[src/rtl/spi_flash_writer.sv]
// spi_flash_writer: W25Q sector-erase / page-program sequencer with WREN, command, data and WIP polling
module spi_flash_writer #(
  parameter int SCK_HALF = 2,
  parameter int CS_GAP = 4,
  parameter logic [23:0] POLL_LIMIT = 24'd4000000
) (
  input  logic        clk,
  input  logic        rst,
  input  logic [23:0] addr,
  input  logic [8:0]  len,
  input  logic        erase,
  input  logic        go,
  output logic        rdy,
  input  logic [7:0]  wr_data,
  input  logic        wr_valid,
  output logic        wr_ready,
  output logic        done,
  output logic        err,
  output logic        spi_mosi,
  input  logic        spi_miso,
  output logic        spi_cs_n,
  output logic        spi_clk
);
  typedef enum logic [3:0] {IDLE, WREN, GAP_W, CMD, DATA, GAP_C, POLL, GAP_P, FINISH} state_t;
  localparam int DW = $clog2(SCK_HALF + 1);
  localparam int GW = $clog2(CS_GAP + 1);
  state_t state, state_n;
  logic [23:0] a_r, poll_cnt;
  logic [8:0] len_r, byte_cnt;
  logic [7:0] sh, rx, load_byte;
  logic [2:0] bit_cnt;
  logic [DW-1:0] div;
  logic [GW-1:0] gap_cnt;
  logic er_r, loaded, sck, cs_n, rd, fail;
  logic tick, byte_end, accept, ovf, bad, load, active, gap_end, stat_end, poll_stop;
  assign tick = div == DW'(SCK_HALF - 1);
  assign byte_end = loaded && tick && sck && bit_cnt == 3'd7;
  assign rdy = state == IDLE || state == FINISH;
  assign accept = go && rdy;
  assign ovf = 10'(addr[7:0]) + 10'(len) > 10'd256;
  assign bad = !erase && (len == 9'd0 || ovf);
  assign gap_end = gap_cnt == GW'(CS_GAP - 1);
  assign stat_end = state == POLL && byte_end && rd;
  assign poll_stop = !rx[0] || poll_cnt >= POLL_LIMIT - 24'd1;
  assign wr_ready = state == DATA && byte_cnt < len_r && (!loaded || byte_end);
  assign active = state_n inside {WREN, CMD, DATA, POLL};
  assign done = state == FINISH;
  assign err = done && fail;
  assign spi_clk = sck;
  assign spi_cs_n = cs_n;
  assign spi_mosi = sh[7];
  // Each active state leaves only once its last byte has fully shifted, so CS rises a cycle after the final SCK fall.
  always_comb begin
    state_n = state;
    load = 1'b0;
    load_byte = 8'h00;
    case (state)
      IDLE, FINISH: state_n = accept ? (bad ? FINISH : WREN) : IDLE;
      WREN: begin
        load = !loaded && byte_cnt == 9'd0;
        load_byte = 8'h06;
        if (byte_cnt == 9'd1 && !loaded) state_n = GAP_W;
      end
      CMD: begin
        load = byte_cnt < 9'd4 && (!loaded || byte_end);
        load_byte = byte_cnt == 9'd0 ? (er_r ? 8'h20 : 8'h02) :
                    byte_cnt == 9'd1 ? a_r[23:16] : byte_cnt == 9'd2 ? a_r[15:8] : a_r[7:0];
        if (byte_cnt == 9'd4 && !loaded) state_n = er_r ? GAP_C : DATA;
      end
      DATA: begin
        load = wr_valid && wr_ready;
        load_byte = wr_data;
        if (byte_cnt == len_r && !loaded) state_n = GAP_C;
      end
      POLL: begin
        load = byte_cnt == 9'd0 ? !loaded : byte_end && (!rd || !poll_stop);
        load_byte = byte_cnt == 9'd0 ? 8'h05 : 8'h00;
        if (byte_cnt != 9'd0 && !loaded) state_n = GAP_P;
      end
      GAP_W: if (gap_end) state_n = CMD;
      GAP_C: if (gap_end) state_n = POLL;
      GAP_P: if (gap_end) state_n = FINISH;
      default: state_n = IDLE;
    endcase
  end
  always_ff @(posedge clk) begin
    if (rst) begin
      state <= IDLE;
      cs_n <= 1'b1;
      sck <= 1'b0;
      sh <= 8'h00;
      rx <= 8'h00;
      loaded <= 1'b0;
      bit_cnt <= 3'd0;
      div <= '0;
      gap_cnt <= '0;
      byte_cnt <= 9'd0;
      poll_cnt <= 24'd0;
      rd <= 1'b0;
      fail <= 1'b0;
      a_r <= 24'd0;
      len_r <= 9'd0;
      er_r <= 1'b0;
    end else begin
      state <= state_n;
      cs_n <= !active;
      byte_cnt <= state_n != state ? 9'd0 : byte_cnt + 9'(load && byte_cnt != 9'h1ff);
      gap_cnt <= state_n != state ? '0 : gap_cnt + GW'(!gap_end);
      rd <= state_n == state && (rd || (load && state == POLL && byte_cnt != 9'd0));
      if (accept) begin
        a_r <= addr;
        len_r <= len;
        er_r <= erase;
        fail <= !erase && ovf;
        poll_cnt <= 24'd0;
      end
      if (stat_end) begin
        poll_cnt <= poll_cnt + 24'(poll_cnt != POLL_LIMIT);
        fail <= rx[0];
      end
      if (load) begin
        sh <= load_byte;
        bit_cnt <= 3'd0;
        div <= '0;
        sck <= 1'b0;
        loaded <= 1'b1;
      end else if (loaded) begin
        div <= tick ? '0 : div + DW'(1);
        if (tick) begin
          sck <= !sck;
          if (!sck) rx <= {rx[6:0], spi_miso};
          else if (bit_cnt == 3'd7) loaded <= 1'b0;
          else begin
            bit_cnt <= bit_cnt + 3'd1;
            sh <= {sh[6:0], 1'b0};
          end
        end
      end
    end
  end
endmodule

[config.mk]
export PLATFORM = asap7
export DESIGN_NAME = spi_flash_writer
export DESIGN_NICKNAME = d
export VERILOG_FILES = /design/src/rtl/spi_flash_writer.sv
export SDC_FILE = /design/constraint.sdc
export NUM_CORES = 1
export LEC_CHECK = 0
export ABC_AREA = 1
export BUFFER_PORTS_ARGS = -buffer_cell BUFx3_ASAP7_75t_R
export CAP_MARGIN = 20
export CORE_UTILIZATION = 35
export CORNER = BC
export CTS_CLUSTER_DIAMETER = 30
export DETAILED_ROUTE_END_ITERATION = 16
export GPL_TIMING_DRIVEN = 0
export PLACE_DENSITY = 0.53
export SLEW_MARGIN = 30
export SYNTH_ARGS = -nofsm -noshare
export SYNTH_HDL_FRONTEND = slang
export SYNTH_SLANG_ARGS = --single-unit
[constraint.sdc]
# times in ps, capacitances in fF
create_clock -name clk -period 820 [get_ports clk]
set_input_delay 205 -clock clk [delete_from_list [all_inputs] [get_ports clk]]
set_output_delay 205 -clock clk [all_outputs]
set_load 2 [all_outputs]
# Word level (Yosys, flattened, before mapping)

Cells that the tools add are included.
W data, S select, Z words.

Bits in registers: 93
Bits of input ports: 47
Logic and storage cells: 140

$add $sub $neg: 6
Order comparisons: 4
Equality and inequality tests: 24
Mux-type cells: 34
Bitwise operators: 3
Reductions and logical operators: 53

Operators with widths:

| cell                   | number |
|---|---|
| $mux W8                | 8 |
| $mux W24               | 2 |
| $mux W4                | 9 |
| $pmux W4 S8            | 1 |
| $pmux W8 S4            | 1 |
| $add A24 B1 Y24        | 1 |
| $eq A4 B3 Y1 const B   | 6 |
| $ge A24 B22 Y1 const B | 1 |
| $ne A24 B22 Y1 const B | 1 |
| $logic_and A1 B1 Y1    | 23 |
| $logic_not A9 Y1       | 2 |
| $eq A4 B2 Y1 const B   | 3 |
| $reduce_and A4 Y1      | 3 |
| $add A8 B9 Y10         | 1 |
| $gt A10 B9 Y1 const B  | 1 |
| $add A9 B1 Y9          | 1 |
| $eq A9 B1 Y1 const B   | 1 |
| $eq A9 B2 Y1 const B   | 1 |
| $eq A9 B3 Y1 const B   | 1 |
| $eq A9 B9 Y1           | 1 |
| $lt A9 B3 Y1 const B   | 1 |
| $lt A9 B9 Y1           | 1 |
| $mux W1                | 9 |
| $ne A9 B9 Y1 const B   | 1 |
| 24 further kinds       | 44 |

# Logic depth before layout (Yosys ltp)

Gate-level depths: netlist of run 1.

Depth in word-level cells: 12
Depth in mapped cells: 20
Gate-level depth less buffers: 20

# Worst setup path after synthesis of run 1

No wires, ideal clock.

Path kind: input -> register
Start: in addr[4]
End: reg rd
Data arrival time: 491.3 ps
Setup slack: 313.6 ps
Stages on the path: 19
Cells stage by stage: XNOR2x2 > NOR2x1 > NAND2x1 > OAI21x1 > AO221x1 > OAI21x1 > FAx1 > AOI21x1 > OAI21x1 > AOI21x1 > NAND2x1 > INVx1 > NAND2x1 > OAI21x1 > AOI21x1 > AOI21x1 > XOR2x2 > NOR2x1 > OA21x2

Cells in the longest elaborated chain, start to end: 9

Ends and longest elaborated chain:

| what                   | line | text |
|---|---|---|
| start: declaration     | 9    | `input logic [23:0] addr,` |
| $add A8 B9 Y10         | 40   | `assign ovf = 10'(addr[7:0]) + 10'(len) > 10'd256;` |
| $gt A10 B9 Y1          | 40   |  |
| $logic_or A1 B1 Y1     | 41   | `assign bad = !erase && (len == 9'd0 \|\| ovf);` |
| $logic_and A1 B1 Y1    | 41   |  |
| $mux W4 (2 in a row)   | 58   | `IDLE, FINISH: state_n = accept ? (bad ? FINISH : WREN) : IDLE;` |
| $pmux W4 S8            | 57   | `case (state)` |
| $eq A4 B4 Y1           | 109  | `rd <= state_n == state && (rd \|\| (load && state == POLL && byte_cnt != 9'd0));` |
| $logic_and A1 B1 Y1    | 109  |  |
| end signal: assignment | 109  |  |
| end: declaration       | 34   | `logic er_r, loaded, sck, cs_n, rd, fail;` |

No other way between the ends.
A chain may end at the register's enable or synchronous reset.

# Final worst setup path of run 1

Start: in addr[4]
End: reg gap_cnt[0]

Cells in the longest elaborated chain, start to end: 9

Ends and longest elaborated chain:

| what                              | line | text |
|---|---|---|
| $add A8 B9 Y10                    | 40   |  |
| $gt A10 B9 Y1                     | 40   |  |
| $logic_or A1 B1 Y1                | 41   |  |
| $logic_and A1 B1 Y1               | 41   |  |
| $mux W4 (2 in a row)              | 58   |  |
| $pmux W4 S8                       | 57   |  |
| $ne A4 B4 Y1                      | 108  | `gap_cnt <= state_n != state ? '0 : gap_cnt + GW'(!gap_end);` |
| $reduce_or A2 Y1 (no source line) | n/a  |  |
| end signal: assignment            | 108  |  |
| end: declaration                  | 33   | `logic [GW-1:0] gap_cnt;` |

No other way between the ends.

==> results of run 1 <==
==> layer usage <==
layer  vias up  track usage (%)  share of wire, %
M7           -                0                 0
M6           0                0                 0
M5           0             1.84               2.3
M4          40             1.59               4.5
M3         215             15.7                51
M2        3297             16.6                42
M1        2496                -                 -
==> through the flow <==
| stage | power (mW) | utilization [%] | area, um^2 | worst slack, ps |
|---|---|---|---|---|
| floorplan | 0.270 | - | 85.8 | 314 |
| detailed placement | 0.289 | 39.0 | 93.7 | 274 |
| global route | 0.416 | 40.1 | 96.3 | 320 |
| CTS | 0.407 | 40.1 | 96.3 | 333 |
| global placement | 0.289 | 39.0 | 93.7 | 277 |
| finish | 0.404 | 40.1 | 96.3 | 329 |
==> placed cells by master, fill, tap and decap left out, types with 30 or more instances in the layout <==
cell      netlist  layout
OA211x2        37      37
DFFHQNx1       93      93
NOR2x1         60      60
INVx1         103     103
AO21x1         30      30
AND2x2         31      31
NAND2x1        97      97
AOI21x1        30      30
OA21x2         43      43
AND3x1         30      30
OAI21x1        31      31
BUFx3           4      56
==> flip-flops by register name (all words and copies together) (netlist names) <==
signal / flops
rx: 1
loaded: 1
er_r: 1
len_r: 9
spi_clk: 1
rd: 1
gap_cnt: 3
div: 2
spi_cs_n: 1
poll_cnt: 24
fail: 1
sh: 8
bit_cnt: 3
a_r: 24
byte_cnt: 9
state: 4
==> final cells by class <==
cell class                      instances  share of cell area (%)
Sequential cell                        93                    28.2
Timing Repair Buffer                   52                    4.72
Buffer                                 34                    2.98
Tap cell                              114                    3.45
Clock inverter                          6                    1.35
Multi-Input combinational cell        482                    52.9
Clock buffer                           10                    1.41
Inverter                              107                    4.99
==> cells in the mapped netlist, types with 4 or more instances <==
cell type / n / area [um^2]
AND2x2: 31 / 2.71
AND3x1: 30 / 2.62
AO21x1: 30 / 2.62
AO32x1: 11 / 1.28
AOI211x1: 7 / 1.22
AOI21x1: 30 / 3.50
AOI22x1: 5 / 0.729
BUFx2: 25 / 1.82
BUFx3: 4 / 0.350
BUFx6f: 4 / 0.583
DFFHQNx1: 93 / 27.1
INVx1: 103 / 4.51
NAND2x1: 97 / 8.49
NAND3x1: 5 / 0.802
NOR2x1: 60 / 5.25
NOR2x2: 4 / 0.583
NOR3x1: 14 / 2.25
OA211x2: 37 / 4.32
OA21x2: 43 / 4.39
OAI21x1: 31 / 3.62
XOR2x2: 11 / 1.76
==> critical path, cell delays in order <==
cell and delay, ps:
BUFx3 14, XNOR2x2 29, NOR2x1 9, NAND2x1 8, OAI21x1 15, AO221x1 23
OAI21x1 11, FAx1 43, AOI21x1 17, OAI21x1 11, AOI21x1 11, NAND2x1 11
INVx1 9, NAND2x1 8, OAI21x1 10, AOI21x1 13, AOI21x1 20, XOR2x2 26
NOR2x1 17, OA21x2 19
==> final timing paths <==
check | startpoint | endpoint | slack, ps | cells after the start
min | div[0] | div[0] | 37 | 1
min reg2reg | div[0] | div[0] | 37 | 1
max | addr[4] | gap_cnt[0] | 329 | 20
max reg2reg | poll_cnt[0] | poll_cnt[13] | 531 | 11
==> cells by family after synthesis <==
logic type      synth area share (%)
compound gates                  25.8
xor+xnor                        2.82
fa+ha+maj                      0.544
buf+inv                         8.95
flops                           31.6
simple gates                    30.2
==> power groups by stage <==
stage | clock network, mW | registers (mW) | logic, mW
floorplan | 0 | 0.196 | 0.0735
global placement | 0 | 0.197 | 0.0915
detailed placement | 0 | 0.197 | 0.0919
CTS | 0.124 | 0.190 | 0.0922
global route | 0.129 | 0.191 | 0.0961
finish | 0.122 | 0.190 | 0.0914
==> flow_summary.toml, run 1 <==
[critical_path]
crit_arrival_ps = 534
end_kind = "flip-flop"
cp.required_ps = 862
worstSetupPathType = "primary input to flip-flop"
start_kind = "primary input"
path_max_fanout = 4

[sta]
setup_tns_ps = 0
hold_violations = 0
post-route-period-util_pct = 59.9
fmax_mhz = 2040
period_needed_ps = 491
setup_viol = 0
worst_pin_slew_ps = 52.8
slew_violations = 0
fin_hold_ws_ps = 37.2
fin_skew_ps = 4.88
max_slew_margin_pct = 83.5
rsz0062_at_grt = "no"

[cells_and_area]
nNetsFinal = 827
stdcell_count = 898
fill_cells = 1248
area_growth_pct = 12.3
final-seq-area_um2 = 27.1
diodes = 0
drive_above_1_share_pct = 31.6
multi_input_area_um2 = 51.0

[route]
drt-initial-drc-count = 90
dr_wl_m3_um = 929
wl_per_cell_um = 2.02
routed_wl_um = 1820
drc = 0
viasPerCell = 6.73
dr_total_vias = 6048
routedLengthm2_um = 765
ant_nets = 0
firstDrtPassIters = 3
routed-wl-m4_um = 82

[global_route]
grt_pass1_vias = 5920
grt_max_degree = 19
grt_use_total_pct = 7.40
grt_pass1_wl_um = 2900
overflow = 0

[synthesis]
syn_area_um2 = 85.8
postSynthCellCount = 716
synthFlopType = "DFFHQNx1"
synth_seq_area_share_pct = 31.6
synth_seq_cells = 93
yosysWarningCount = 1
ys_async_sr_fraction_pct = 0
synth_nets = 764
synth.avg_cell_area_um2 = 0.120
ys_types = 42

[worst_hold_path]
hold_class = "flip-flop to flip-flop"

[power_and_ir_drop]
p_switching_uw = 129
combPwrFrac_pct = 22.6
p_int_uw = 276
power_density_nw_per_um2 = 4200
pwr-share-seq_pct = 47.1
leakage_nw = 61.1
switching_share_pct = 31.8
peakVddDrop_mv = 1.16
pwr-share-clk_pct = 30.3

[floorplan]
design.core.area_um2 = 240
fp.dieW_um = 17.7
dieArea_um2 = 312
start_util_pct = 35.7
io_pins = 54
rows = 57
fp.dieH_um = 17.7

[clock_tree]
cts_tree = "built"
cts_setup_buffers = 0
cts_buffers = 9
clock_latency_ps = 52
h-tree-depth = 3
clock-sinks = 93
cts.clk_slew.worst_paths_ps = 23
ctsHoldBuffers = 0
cts_buffer_depth = 2
cts_root_buf = "BUFx4"
cts-resized-gates = 0

[place]
gp_congestion = 0.551
io_buffers = 52
dp_cells = 882
dp_hpwl_um = 1460

[status]
run_status = "finished, final reports clean"

[job]
maxCapViolCount = 0
Note: power is estimated with default switching activity, not from simulation.
==> inputs of run 2 (changes only) <==
PLACE_DENSITY = 0.55   (was 0.53)
clock period = 445 ps   (was 820 ps; I/O delays follow)
==> run 2 against run 1 <==
  * Non-clock buffer count stayed put
  * Hold slack better by 0.62 ps
  * Routed wire length is 0.11% higher
  * Combinational power is 85% higher
  * Clock power is 67% higher
  * Critical path depth is 1 higher
  * Setup slack worse by 280 ps
  * Critical endpoint is now byte_cnt[6]
  * Largest power group unchanged
==> flow_summary.toml, run 2 (same netlist as run 1, synthesis figures left out) <==
[status]
run_status = "finished, final reports clean"

[clock_tree]
cts_buffer_depth = 2
cts.clk_slew.worst_paths_ps = 23
cts_root_buf = "BUFx4"
cts_buffers = 9
h-tree-depth = 3
ctsHoldBuffers = 0
clock_latency_ps = 51
cts-resized-gates = 0
cts_tree = "built"
clock-sinks = 93
cts_setup_buffers = 0

[cells_and_area]
diodes = 0
nNetsFinal = 827
utilization_pct = 39.8
area_growth_pct = 11.5
reg_top3 = "a_r: 24 flops, poll_cnt: 24 flops"
fill_cells = 1220
drive_above_1_share_pct = 31.6
layout_commonest_cell = "INVx1"
stdcell_count = 898
final_cell_mix = "INVx1, NAND2x1, DFFHQNx1"

[place]
dp_cells = 882
dp_hpwl_um = 1470
gp_congestion = 0.560
io_buffers = 52
place_ws_ps = -10.4

[route]
routed_wl_um = 1820
viasPerCell = 6.74
firstDrtPassIters = 4
dr_total_vias = 6053
drt-initial-drc-count = 85
drc = 0
ant_nets = 0
wl_per_cell_um = 2.03

[critical_path]
end_kind = "flip-flop"
start_kind = "primary input"
path_max_fanout = 10
path_cells = "BUFx3 > XNOR2x2 > NOR2x1 > NAND2x1 > OAI21x1 > AO221x1 > OAI21x1 > FAx1 > AOI21x1 > OAI21x1 > AOI21x1 > NAND2x1 > INVx1 > NAND2x1 > OAI21x1 > AOI21x1 > AOI21x1 > AND2x2 > OAI21x1 > BUFx6f > AOI21x1"
cp.required_ps = 486
crit_arrival_ps = 440
slowest_stage = "FAx1"
cp_top_family = "compound AO/OA/AOI/OAI gates"
worstSetupPathType = "primary input to flip-flop"
worst-path-stages = 21
slowest_delay_ps = 44
worst-path-buf-inv = 3
reg2reg_depth = 11

[floorplan]
dieArea_um2 = 312
fp.dieW_um = 17.7
fp.dieH_um = 17.7
start_util_pct = 35.7
design.core.area_um2 = 240
rows = 57
io_pins = 54

[sta]
slew_violations = 0
layout_setup_ws_ps = 46.1
post-route-period-util_pct = 89.6
fin_skew_ps = 4.13
max_slew_margin_pct = 84.2
rsz0062_at_grt = "no"
period_needed_ps = 399
setup_tns_ps = 0
fmax_mhz = 2510
fin_hold_ws_ps = 37.8
worst_pin_slew_ps = 50.5
setup_viol = 0
hold_violations = 0

[global_route]
grt_use_total_pct = 7.38
grt_pass1_wl_um = 2910
grt_pass1_vias = 5885
overflow = 0
grt_max_degree = 18

[job]
maxCapViolCount = 0

[power_and_ir_drop]
power_density_nw_per_um2 = 7560
peakVddDrop_mv = 1.77
leakage_nw = 60.8

[worst_hold_path]
worstHoldPathCells = 1
hold_class = "flip-flop to flip-flop"
## run 2: cell types whose count changed in the layout (fill, tap and decap cells not counted), sizes merged
cell,before,now
INV,110,112
CKINVDC,3,1
## run 2: stage by stage
step,total power [mW],cell area (um^2)
after floorplan,0.497,85.8
after global placement,0.532,93.7
after detailed placement,0.533,93.7
after CTS,0.728,95.7
after global routing,0.746,95.7
final,0.723,95.7
## run 2: layout make-up
cell class	count	area [um^2]	area share (%)
Multi-Input combinational cell	482	51.0	53.3
Tap cell	114	3.32	3.47
Clock inverter	6	0.875	0.914
Clock buffer	10	1.15	1.20
Timing Repair Buffer	52	4.55	4.75
Buffer	34	2.87	3.00
Sequential cell	93	27.1	28.3
Inverter	107	4.81	5.03
## run 2: routing by layer
metal | vias to the layer above | wire [um] | track usage (%)
M1 | 2495 | - | -
M2 | 3268 | 763 | 16.9
M3 | 245 | 908 | 15.3
M4 | 45 | 100 | 1.53
M5 | 0 | 47 | 2.06
M6 | 0 | 0 | 0
M7 | - | 0 | 0
## run 2: final timing paths
| path | slack (ps) | startpoint | to |
|---|---|---|---|
| hold / removal | 38 | div[0] | div[0] |
| setup / recovery | 46 | len[4] | byte_cnt[6] |
| hold reg to reg | 38 | div[0] | div[0] |
| setup reg to reg | 153 | poll_cnt[0] | poll_cnt[13] |
## run 2: power by group
group / internal, mW / switching, mW / total [mW]
logic: 0.0780 / 0.0909 / 0.169
registers: 0.338 / 0.0131 / 0.351
clock network: 0.0763 / 0.127 / 0.204
## run 2: worst register-to-register path, stage by stage (launching register included)
cell,delay [ps]
DFFHQNx1,52
NOR2x1,22
NAND2x1,24
NOR3x1,23
NAND3x1,27
NOR2x1,22
NAND2x1,23
NOR2x1,21
AND3x4,25
NAND2x1,14
NOR2x1,13
AOI211x1,12
==> inputs of run 3 (changes only) <==
PLACE_DENSITY = 0.64   (was 0.55)
==> run 3 against run 2 <==
  * Sequential power hardly changed
  * Routed wire length fell by 5.3%
  * Global-route usage fell by 0.37 points
  * Largest power group unchanged
  * Die area did not move
  * Sequential share of layout area down 0.28 points
  * Total power is 13% higher
  * Maximum frequency grew 1.3%
  * Combinational power barely moved
==> flow_summary.toml, run 3 (same netlist as run 1, synthesis figures left out) <==
[cells_and_area]
reg_top3 = "a_r: 24 flops, poll_cnt: 24 flops"
final_cell_mix = "INVx1, NAND2x1, DFFHQNx1"
diodes = 0
area_growth_pct = 12.6
drive_above_1_share_pct = 31.5
nNetsFinal = 827
utilization_pct = 40.2
layout_commonest_cell = "INVx1"

[clock_tree]
cts_root_buf = "BUFx4"
cts-resized-gates = 0
cts.clk_slew.worst_paths_ps = 21
cts_buffers = 9
h-tree-depth = 3
clock-sinks = 93
cts_tree = "built"
cts_buffer_depth = 2
ctsHoldBuffers = 0
cts_setup_buffers = 0
clock_latency_ps = 50

[worst_hold_path]
worstHoldPathCells = 1
hold_class = "flip-flop to flip-flop"
whs_endpoint = "div[0]"
hold_start = "div[0]"

[sta]
worst_pin_slew_ps = 51.3
slew_violations = 0
setup_viol = 0
fin_skew_ps = 3.52
layout_setup_ws_ps = 51.3
hold_violations = 0
post-route-period-util_pct = 88.5
fmax_mhz = 2540
max_slew_margin_pct = 84.0
period_needed_ps = 394
rsz0062_at_grt = "no"

[power_and_ir_drop]
leakage_nw = 62.2
peakVddDrop_mv = 2.22
power_density_nw_per_um2 = 8470

[route]
ant_nets = 0
drc = 0
firstDrtPassIters = 4
routed_wl_um = 1720
viasPerCell = 6.66
wl_per_cell_um = 1.92
dr_total_vias = 5970
routedLengthm2_um = 772
dr_wl_m3_um = 804
routed-wl-m4_um = 108
drt-initial-drc-count = 133

[critical_path]
worstSetupPathType = "primary input to flip-flop"
path_cells = "BUFx3 > XNOR2x2 > NOR2x1 > NAND2x1 > OAI21x1 > AO221x1 > OAI21x1 > FAx1 > AOI21x1 > OAI21x1 > AOI21x1 > NAND2x1 > INVx1 > NAND2x1 > OAI21x1 > AOI21x1 > AOI21x1 > XOR2x2 > NOR2x1 > OA21x2"
slowest_delay_ps = 41
crit_arrival_ps = 434
cp.required_ps = 486
worstReg2RegStart = "byte_cnt[4]"
reg2reg_depth = 12
rr_endpoint = "byte_cnt[5]"
r2r_setup_slack_ps = 153
slowest_stage = "FAx1"
start_kind = "primary input"
end_kind = "flip-flop"
path_max_fanout = 4

[status]
run_status = "finished, final reports clean"

[floorplan]
fp.dieH_um = 17.7
design.core.area_um2 = 240
fp.dieW_um = 17.7
io_pins = 54
start_util_pct = 35.7
dieArea_um2 = 312
rows = 57

[place]
io_buffers = 52
place_ws_ps = -8.44
gp_congestion = 0.542
dp_hpwl_um = 1370

[global_route]
grt_pass1_vias = 5649
grt_use_total_pct = 7.01
grt_max_degree = 16
overflow = 0
grt_pass1_wl_um = 2780

[job]
maxCapViolCount = 0
## run 3: changes by cell type in the layout (fill, tap and decap cells not counted)
cell	before	now
CKINVDCx6p67	1	0
INVx6	3	0
BUFx24	0	4
INVx5	2	1
## run 3: how the worst max path moves through the flow
stage / start / endpoint / slack (ps) / cells after the start
final: addr[4] / rd / 51 / 20
after global routing: addr[4] / rd / 36 / 20
after CTS: addr[4] / rd / 50 / 20
after detailed placement: addr[4] / gap_cnt[0] / -8 / 20
after global placement: addr[4] / gap_cnt[0] / -9 / 20
after floorplan: addr[4] / rd / 32 / 19
## run 3: report_power, final
part	total, mW	internal (mW)	leakage [nW]	switching, mW
sequential	0.351	0.338	15.1	0.0132
clock	0.300	0.184	2.79	0.117
combinational	0.168	0.0780	44.2	0.0897
## run 3: critical path: cells and delay by family
family,cells,cell delay (ps)
AOI/OAI and AO/OA,10,148
xor gates and xnor gates,2,56
adders and majority gates,1,41
buffers and inverters,2,23
and+or+nand+nor,5,52
## run 3: layout make-up
| cell class | instances | area, um^2 |
|---|---|---|
| fill | 1216 | 144 |
| multi-input combinational | 482 | 51.0 |
| sequential | 93 | 27.1 |
| inverter | 107 | 4.81 |
| timing repair buffer | 52 | 4.55 |
| tap | 114 | 3.32 |
| clock buffer | 14 | 2.90 |
| buffer | 34 | 2.87 |
| clock inverter | 1 | 0.0729 |
## run 3: per-stage QoR
step	cells	setup TNS [ps]	hold WS, ps	power (mW)	instance area [um^2]
6_report	897	0	36.3	0.819	96.7
5_1_grt	897	0	37.3	0.840	96.7
4_1_cts	897	0	36.5	0.823	96.7
2_1_floorplan	716	0	35.2	0.497	85.8
3_3_place_gp	882	-38.7	35.9	0.532	93.7
3_5_place_dp	882	-38.3	36.3	0.532	93.7
## run 3: metal layers
| metal | share of wire, % | track usage [%] |
|---|---|---|
| M2 | 45 | 17.6 |
| M3 | 47 | 13.4 |
| M4 | 6.3 | 1.58 |
| M5 | 2.1 | 1.70 |
| M6 | 0 | 0 |
| M7 | 0 | 0 |
